## src/rtl/pipe_stage_reg.sv

```systemverilog
// Reusable inter-stage pipeline register with valid/ready handshake, optional
// two-entry skid buffer, synchronous flush and bubble-gated control bits.
module pipe_stage_reg #(
    parameter int CTRL_W = 9,
    parameter int DATA_W = 64,
    parameter int RD_W   = 5,
    parameter bit SKID   = 1'b1
) (
    input  logic              clock,
    input  logic              reset_n,
    input  logic              in_valid,
    output logic              in_ready,
    input  logic [CTRL_W-1:0] in_ctrl,
    input  logic [DATA_W-1:0] in_data,
    input  logic [RD_W-1:0]   in_rd,
    input  logic              flush,
    output logic              out_valid,
    input  logic              out_ready,
    output logic [CTRL_W-1:0] out_ctrl,
    output logic [DATA_W-1:0] out_data,
    output logic [RD_W-1:0]   out_rd,
    output logic [1:0]        occupancy
);

    typedef enum logic [1:0] {
        EMPTY = 2'd0,
        BUSY  = 2'd1,
        FULL  = 2'd2
    } state_t;

    state_t            state;
    logic [CTRL_W-1:0] mainCtrl_p0, skidCtrl_p0;
    logic [DATA_W-1:0] mainData_p0, skidData_p0;
    logic [RD_W-1:0]   mainRd_p0,   skidRd_p0;
    logic              accept;
    logic              fire;

    // With the skid buffer, in_ready depends only on the state flop, so no
    // combinational path runs from out_ready back upstream.
    assign out_valid = (state != EMPTY);
    assign in_ready  = SKID ? (state != FULL) : (out_ready || !out_valid);
    assign accept    = in_valid && in_ready;
    assign fire      = out_valid && out_ready;
    assign out_ctrl  = out_valid ? mainCtrl_p0 : '0;
    assign out_data  = mainData_p0;
    assign out_rd    = mainRd_p0;
    assign occupancy = state;

    always_ff @(posedge clock or negedge reset_n) begin
        if (!reset_n) begin
            state       <= EMPTY;
            mainCtrl_p0 <= '0;
            mainData_p0 <= '0;
            mainRd_p0   <= '0;
            skidCtrl_p0 <= '0;
            skidData_p0 <= '0;
            skidRd_p0   <= '0;
        end else if (flush) begin
            state <= EMPTY;
        end else begin
            case (state)
                EMPTY: begin
                    if (accept) begin
                        state       <= BUSY;
                        mainCtrl_p0 <= in_ctrl;
                        mainData_p0 <= in_data;
                        mainRd_p0   <= in_rd;
                    end
                end
                BUSY: begin
                    if (accept && fire) begin
                        mainCtrl_p0 <= in_ctrl;
                        mainData_p0 <= in_data;
                        mainRd_p0   <= in_rd;
                    end else if (accept) begin
                        // Only reachable with the skid buffer present.
                        state       <= FULL;
                        skidCtrl_p0 <= in_ctrl;
                        skidData_p0 <= in_data;
                        skidRd_p0   <= in_rd;
                    end else if (fire) begin
                        state <= EMPTY;
                    end
                end
                FULL: begin
                    if (fire) begin
                        state       <= BUSY;
                        mainCtrl_p0 <= skidCtrl_p0;
                        mainData_p0 <= skidData_p0;
                        mainRd_p0   <= skidRd_p0;
                    end
                end
                default: state <= EMPTY;
            endcase
        end
    end

endmodule

```

## config.mk

```make
export PLATFORM = asap7
export DESIGN_NAME = pipe_stage_reg
export DESIGN_NICKNAME = d
export VERILOG_FILES = /design/src/rtl/pipe_stage_reg.sv
export SDC_FILE = /design/constraint.sdc
export NUM_CORES = 1
export LEC_CHECK = 0
export BUFFER_PORTS_ARGS = -buffer_cell BUFx4_ASAP7_75t_R
export CORE_UTILIZATION = 52
export CORNER = BC
export DETAILED_ROUTE_END_ITERATION = 8
export MAX_ROUTING_LAYER = M5
export PLACE_DENSITY = 0.79
export SLEW_MARGIN = 10
export SYNTH_ARGS = -nofsm -noshare
export SYNTH_HDL_FRONTEND = slang
export SYNTH_SLANG_ARGS = --single-unit
```

## constraint.sdc

```tcl
# times in ps, capacitances in fF
create_clock -name clock -period 188 [get_ports clock]
set_input_delay 18.8 -clock clock [delete_from_list [all_inputs] [get_ports clock]]
set_output_delay 18.8 -clock clock [all_outputs]
set_load 1 [all_outputs]
```

==> impl_metrics.tcl, run 1 <==
set metrics [dict create \
    use_m3 0.271 \
    use_m4 0.0267 \
    rows 55 \
    ys_top_cells_by_area "DFFASRHQNx1 50%, AO21x1 12%, AOI21x1 7.7%" \
    finalSetupTns_ps -607 \
    holdWs_ps 2.59 \
    start_kind "register" \
    crit_path_frequent_cell "BUFx6f" \
    arrival_ps 260 \
    hpwl_um 1760 \
    coreArea_um2 224 \
    end_kind "register" \
    finalNonFillerCells 1590 \
    worst-setup-path-type "reg2reg" \
    grt_pass1_vias 9918 \
    max_stage_delay_ps 44 \
    synth-seq-cells 158 \
    clk_pin_slew_worst_paths_ps 14 \
    layout.nets 1550 \
    cp.buffers_inverters 4 \
    yosys.area.top_type_share 0.504 \
    grt_pass1_wl_um 4880 \
    async_flop_share 1.00 \
    r2r_cells 7 \
    critPathMaxFanout 11 \
    cts_root_buf "BUFx4" \
    vias_per_cell 6.59 \
    track_usage 0.164 \
    drv_slew 0 \
    yosysMostFrequentCell "DFFASRHQNx1" \
    drive_gt1_frac 0.432 \
    cts_htree_levels 4 \
    vias 10500 \
    hp-class "in2reg" \
    firstDrtPassIters 4 \
    timing.final.crit_share 1.07 \
    ys.flop_type "DFFASRHQNx1" \
    grt_max_degree 77 \
    synth.yosys.seq_area_share 0.504 \
    synth.avg_cell_area_um2 0.136 \
    violations "setup timing" \
    grt.overflow.total 0 \
    initialDrtViolationCount 241 \
    max_freq_ghz 4.96 \
    fin_skew_ps 4.22 \
    diodes 0 \
    path_cells "BUFx3, BUFx6f, AND4x2, BUFx6f, BUFx12f, NOR2x1, AO21x1" \
    die_height_um 17.1 \
    cts.sinks 158 \
    slew_headroom 0.596 \
    io_pins 165 \
    synthesis.area_um2 119 \
    wire_per_inst_um 2.00 \
    leakagePower_nw 102 \
    crit_required_ps 247 \
    cp_top_family "buffers and inverters" \
    path_depth 7 \
    insertion_delay_ps 64 \
    critPathSlowestCell "DFFASRHQNx1" \
    final-hold-violation-count 0 \
    cap_violations 0 \
    ys.warnings.count 1 \
    finalCriticalPeriod_ps 201 \
    gr-max-usage-layer "M2" \
    synth_top_area_cell "DFFASRHQNx1" \
    holdPathStages 4 \
    rsz0062_at_grt "true" \
    placed_cells 1274 \
    p_per_area_mw_per_mm2 24400 \
    grt_use_m2 0.284 \
    outcome "finished, violations left" \
    tritoncts "built" \
    io_buffers 164 \
    synthCells 873 \
    synth_cell_types 18 \
    dieArea_um2 293 \
    worstMarginPinSlew_ps 129 \
    cts_buffer_depth 2 \
    area_growth_pct 51.8 \
    cts_made_buffers 17 \
    drtAntennaViolNets 0 \
    drc 0 \
    final_util 0.806 \
    setup_viol 98 \
    ys_top_cells_by_count "158 x DFFASRHQNx1, 157 x AO21x1, 152 x INVx1, 89 x NOR2x1, 80 x OA21x2" \
    peakVddDrop_mv 10.0 \
    finalWirelength_um 3180 \
    layout_setup_ws_ps -13.5 \
    gp_congestion 0.600 \
    chipWidth_um 17.1 \
    initial_core_util 0.531 \
]
==> logic make-up after synthesis <==
| group | count (synthesis) | synth area share |
|---|---|---|
| and+or+nand+nor | 176 | 0.130 |
| AOI/OAI and AO/OA | 317 | 0.263 |
| buffers and inverters | 221 | 0.102 |
| DFF | 158 | 0.504 |
| other | 1 | 0.000368 |
==> repair_timing <==
action,4_1_cts,5_1_grt
hold endpoints to repair,193,5
setup buffers,18,11
pin swaps,5,25
hold buffers,236,3
resized for setup,45,95
setup endpoints to repair,44,164
cloned,7,16
==> stage by stage <==
stage               setup WS (ps)  total power, W  area [µm²]
finish                      -13.5         0.00440         180
global route                -17.6         0.00451         180
CTS                         -10.1         0.00429         173
detailed placement          0.307         0.00299         146
global placement             3.57         0.00298         146
floorplan                   0.355         0.00259         126
==> registers in the layout, summed over array words and instances (netlist names) <==
name,count
mainCtrl_p0,9
occupancy,2
out_data,64
out_rd,5
skidCtrl_p0,9
skidData_p0,64
skidRd_p0,5
==> power breakdown <==
part	switching (W)	total, W	internal [W]
Combinational	0.000567	0.00141	0.000847
Sequential	0.000253	0.00183	0.00158
Clock	0.000556	0.00116	0.000600
Total	0.00138	0.00440	0.00302
==> cell usage in the layout, fill, tap and decap left out, drive strengths merged <==
| cell type | n |
|---|---|
| OA22 | 1 |
| AO21 | 157 |
| DFFASRHQN | 158 |
| NOR2 | 90 |
| OR3 | 1 |
| AOI21 | 78 |
| OAI21 | 1 |
| INV | 163 |
| OA21 | 80 |
| AND3 | 79 |
| AND4 | 1 |
| CKINVDC | 2 |
| BUF | 505 |
| TIEHI | 158 |
| AND2 | 2 |
| NAND2 | 4 |
==> layout make-up <==
cell class	count	area, µm²
sequential	158	59.9
tie	158	6.91
tap	110	3.21
timing repair buffer	486	49.2
clock buffer	19	3.72
multi-input combinational	494	48.9
inverter	152	6.74
fill	909	43.5
clock inverter	13	1.71
==> worst min-delay path: cells and delay by family <==
kind	cells	cell delay [ps]
AO/OA/AOI/OAI	1	16
buffers and inverters	3	42
==> path summary, 6_finish.rpt <==
| kind | from | end | slack (ps) |
|---|---|---|---|
| worst max-delay path | occupancy[1] | skidRd_p0[2] | -13 |
| worst min register to register | out_data[3] | out_data[3] | 48 |
| max in group asynchronous | reset_n | mainCtrl_p0[8] | 117 |
| worst max register to register | occupancy[1] | skidRd_p0[2] | -13 |
| min in group asynchronous | reset_n | out_data[27] | 11 |
| worst min-delay path | in_data[13] | skidData_p0[13] | 3 |
==> metal layers <==
metal  part of all wire  vias to the layer above  wire, µm
M6                    0                        0         0
M1                    -                     3839         -
M4                 0.12                      126       379
M2                 0.32                     5623      1030
M5                0.032                        0       103
M7                    0                        -         0
M3                 0.52                      884      1670
Note: power is estimated with default switching activity, not from simulation.
==> run 2: changes to the inputs <==
--- a/constraint.sdc
+++ b/constraint.sdc
@@ -3,3 +3,3 @@
 set_input_delay 18.8 -clock clock [delete_from_list [all_inputs] [get_ports clock]]
 set_output_delay 18.8 -clock clock [all_outputs]
-set_load 1 [all_outputs]
+set_load 0.5 [all_outputs]
==> impl_metrics.tcl, run 2 (synthesis gave the netlist of run 1 again) <==
set metrics [dict create \
    outcome "finished, violations left" \
    violations "setup timing" \
    grt_pass1_wl_um 4830 \
    cp_top_family "buffers and inverters" \
    initial_core_util 0.531 \
    final_util 0.790 \
    layout.nets 1541 \
    cts_buffer_depth 2 \
    leakagePower_nw 98.2 \
    diodes 0 \
    io_pins 165 \
    cts.sinks 158 \
    critPathMaxFanout 10 \
    timing.final.crit_share 1.04 \
    hp-class "in2reg" \
    layout_common_cells "235 x BUFx2, 158 x DFFASRHQNx1, 158 x TIEHIx1, 157 x AO21x1, 155 x BUFx4" \
    end_kind "register" \
    gp_congestion 0.593 \
    track_usage 0.162 \
    coreArea_um2 224 \
    worstMarginPinSlew_ps 142 \
    total_power_w 0.00432 \
    crit_required_ps 244 \
    path_cells "BUFx3, BUFx3, AND4x2, BUFx6f, BUFx12f, BUFx16f, NOR2x1, AO21x1" \
    placed_cells 1274 \
    grt_max_degree 77 \
    max_freq_ghz 5.10 \
    final-hold-violation-count 0 \
    layout_setup_ws_ps -7.97 \
    finalCriticalPeriod_ps 196 \
    cts_root_buf "BUFx4" \
    drive_gt1_frac 0.417 \
    arrival_ps 252 \
    critPathSlowestCell "DFFASRHQNx1" \
    cap_violations 0 \
    peakVddDrop_mv 8.93 \
    drv_slew 0 \
    grt_pass1_vias 9836 \
    cts_htree_levels 4 \
    rows 55 \
    start_kind "register" \
    wire_per_inst_um 1.97 \
    finalNonFillerCells 1579 \
    dieArea_um2 293 \
    initialDrtViolationCount 165 \
    cp.buffers_inverters 5 \
    insertion_delay_ps 62 \
    hpwl_um 1790 \
    clk_pin_slew_worst_paths_ps 12 \
    mostFrequentLayoutCell "BUFx2" \
    fin_skew_ps 3.48 \
    rsz0062_at_grt "true" \
    tritoncts "built" \
    io_buffers 164 \
    max_stage_delay_ps 44 \
    rrSetupSlack_ps -8 \
    worst-setup-path-type "reg2reg" \
    fill_cells 945 \
    setup_viol 120 \
    cts_made_buffers 17 \
    drc 0 \
    firstDrtPassIters 4 \
    area_growth_pct 48.9 \
    drtAntennaViolNets 0 \
    vias 10400 \
    grt.overflow.total 0 \
    p_per_area_mw_per_mm2 24500 \
    vias_per_cell 6.59 \
    finalWirelength_um 3110 \
    chipWidth_um 17.1 \
    slew_headroom 0.555 \
    crit_path_frequent_cell "BUFx3" \
    die_height_um 17.1 \
]
==> run 2: changes by cell type in the layout (fill, tap and decap cells not counted), moves of 3 or more <==
| cell | delta |
|---|---|
| BUFx12f | -6 |
| BUFx2 | -5 |
| BUFx4f | +6 |
| BUFx3 | +3 |
| NOR2x2 | -16 |
| INVx5 | -4 |
| BUFx6f | -7 |
| NOR2x1 | +16 |
| INVx3 | +5 |
==> run 2: metrics by stage <==
| stage | setup slack, ps | hold slack [ps] | cell area, µm² | TNS [ps] |
|---|---|---|---|---|
| after floorplan | 0.355 | 1.90 | 126 | 0 |
| after global placement | 4.23 | 34.1 | 146 | 0 |
| after detailed placement | 1.38 | 32.4 | 146 | 0 |
| after CTS | -10.1 | 0.00643 | 172 | -230 |
| after global routing | -13.1 | 0.319 | 177 | -1098 |
| final | -7.97 | 1.81 | 177 | -504 |
==> run 2: timing repair <==
item | CTS | global route
gates cloned | 7 | 10
hold endpoints to repair | 192 | 6
resized for setup | 45 | 52
hold buffers | 229 | 5
pin swaps | 4 | 15
endpoints found under the setup margin | 22 | 163
setup buffers | 19 | 8
==> run 2: final timing paths <==
kind,start,endpoint,cells past startpoint
setup / recovery,occupancy[1],skidData_p0[40],8
hold / removal,in_ctrl[8],skidCtrl_p0[8],4
setup reg to reg,occupancy[1],skidData_p0[40],8
hold reg to reg,out_data[42],out_data[42],2
max in group asynchronous,reset_n,skidData_p0[14],5
min in group asynchronous,reset_n,out_data[24],5
==> run 2: report_power, final <==
group / switching [W] / total, W / internal [W]
clock: 0.000509 / 0.00115 / 0.000645
combinational: 0.000540 / 0.00136 / 0.000816
sequential: 0.000236 / 0.00181 / 0.00158
==> run 2: tightest hold or removal path, cell delays in order <==
cell	delay (ps)
BUFx2	10
BUFx4	17
BUFx2	14
AO21x1	15
==> run 2: area by class of cell <==
class                   count  area (µm²)  area share
clock buffers              21        4.18      0.0237
flip-flops and latches    158        59.9       0.339
multi-input cells         494        47.9       0.271
repair buffers            477        47.2       0.267
well taps                 110        3.21      0.0181
inverters                 152        6.75      0.0382
tie cells                 158        6.91      0.0391
clock inverters             9       0.714     0.00404
==> run 2: per-layer routing <==
metal	GRT usage	up-vias	routed length, µm
M1	-	3819	-
M2	0.280	5554	1030
M3	0.264	903	1620
M4	0.0291	128	368
M5	0.0350	0	95
M6	-	0	0
M7	-	-	0
==> run 3: changes to the inputs <==
Settings changed: CTS_BUF_LIST from default to BUFx16f_ASAP7_75t_R, SLEW_MARGIN 10 to 20.
==> impl_metrics.tcl, run 3 (synthesis gave the netlist of run 1 again) <==
set metrics [dict create \
    vias 9556 \
    diodes 0 \
    violations "setup timing" \
    holdPathStages 3 \
    clk_pin_slew_worst_paths_ps 10 \
    fin_skew_ps 4.30 \
    layout_setup_ws_ps -6.09 \
    r2r_cells 7 \
    dieArea_um2 293 \
    finalNonFillerCells 1435 \
    critPathSlowestCell "DFFASRHQNx1" \
    initialDrtViolationCount 202 \
    cts_root_buf "BUFx16f" \
    placed_cells 1274 \
    grt.overflow.total 0 \
    use_m3 0.236 \
    path_cells "BUFx3, NAND2x1, OA22x2, NOR2x2, BUFx6f, BUFx6f, AOI21x1" \
    cts.sinks 158 \
    slew_headroom 0.514 \
    track_usage 0.148 \
    chipWidth_um 17.1 \
    drc 0 \
    min_to "skidData_p0[47]" \
    initial_core_util 0.531 \
    cap_violations 0 \
    hp-start "in_data[47]" \
    grt_pass1_wl_um 4420 \
    vias_per_cell 6.66 \
    final_util 0.751 \
    outcome "finished, violations left" \
    layout.nets 1397 \
    drtAntennaViolNets 0 \
    rrSetupSlack_ps -6 \
    crit_required_ps 219 \
    final-hold-violation-count 0 \
    tritoncts "built" \
    cts_buffer_depth 2 \
    gp_congestion 0.593 \
    use_m4 0.0251 \
    cts_htree_levels 4 \
    pre_cts_ws_ps 1.38 \
    drive_gt1_frac 0.361 \
    finalCriticalPeriod_ps 194 \
    io_pins 165 \
    drv_slew 0 \
    p_per_area_mw_per_mm2 27000 \
    worst-setup-path-type "reg2reg" \
    crit-reg2reg-launch "occupancy[0]" \
    arrival_ps 225 \
    hp-class "in2reg" \
    wire_per_inst_um 2.00 \
    rows 55 \
    hpwl_um 1790 \
    grt_max_degree 77 \
    leakagePower_nw 93.5 \
    peakVddDrop_mv 11.7 \
    crit_path_frequent_cell "BUFx6f" \
    max_stage_delay_ps 46 \
    setup_viol 60 \
    timing.rr.end "out_data[58]" \
    grt_use_m2 0.264 \
    critPathMaxFanout 7 \
    timing.final.crit_share 1.03 \
    end_kind "register" \
    finalWirelength_um 2870 \
    total_power_w 0.00454 \
    area_growth_pct 41.5 \
    worstMarginPinSlew_ps 156 \
    firstDrtPassIters 4 \
    coreArea_um2 224 \
    rsz0062_at_grt "true" \
    start_kind "register" \
    max_freq_ghz 5.15 \
    cts_made_buffers 17 \
    insertion_delay_ps 47 \
    grt_pass1_vias 8967 \
    gr-max-usage-layer "M2" \
    layout_common_cells "158 x DFFASRHQNx1, 158 x TIEHIx1, 157 x AO21x1, 157 x BUFx4, 150 x INVx1" \
    die_height_um 17.1 \
    critPathLaunch "occupancy[0]" \
    io_buffers 164 \
]
[run 3: changes by cell type in the layout (fill, tap and decap cells not counted), moves of 5 or more]
cell / delta
INVx2: +5
BUFx16f: +18
BUFx6f: +5
BUFx10: -16
BUFx4f: -9
BUFx2: -144
NOR2x1: -11
NOR2x2: +11
[run 3: worst max-delay path by stage]
stage / to / cells after the start
3_5_place_dp: out_data[57] / 5
3_3_place_gp: in_ready / 4
5_1_grt: out_data[9] / 7
2_1_floorplan: out_data[21] / 7
4_1_cts: out_ctrl[2] / 4
6_report: out_data[58] / 7
[run 3: critical path, delay by kind of cell (launching register included)]
family / cells / cell delay (ps)
buffers and inverters: 3 / 66
flip-flops: 1 / 46
AO/OA/AOI/OAI: 2 / 36
AND/OR/NAND/NOR: 2 / 27
[run 3: metal layers]
layer | wire length, µm | share of wire
M7 | 0 | 0
M6 | 0 | 0
M5 | 89 | 0.031
M4 | 303 | 0.11
M3 | 1470 | 0.51
M2 | 1000 | 0.35
[run 3: layout make-up]
type	count	area [µm²]
fillers	1061	55.7
flip-flops and latches	158	59.9
well taps	110	3.21
clock buffers	17	5.45
inverters	152	6.69
multi-input cells	494	48.6
clock inverters	13	0.948
tie cells	158	6.91
repair buffers	333	36.3
[run 3: per-stage QoR]
stage                     instance area, µm²  hold slack, ps  TNS [ps]
after floorplan                          126            1.90         0
after detailed placement                 146            32.4         0
after CTS                                161          0.0574     -24.4
after global placement                   146            34.1         0
final                                    168            1.82      -204
after global routing                     168            1.19      -491
[run 3: power breakdown]
part / switching, W / internal [W] / total [W]
Combinational: 0.000518 / 0.000774 / 0.00129
Sequential: 0.000244 / 0.00158 / 0.00183
Clock: 0.000571 / 0.000855 / 0.00143
Total: 0.00133 / 0.00321 / 0.00454
[run 3: what timing repair did]
| action | CTS | global route |
|---|---|---|
| pin swaps | 3 | 16 |
| setup endpoints to repair | 29 | 161 |
| gates resized for setup | 24 | 72 |
| hold buffers | 90 | 0 |
| endpoints found under the hold margin | 137 | 0 |
| cloned | 3 | 15 |
| setup buffers | 11 | 13 |
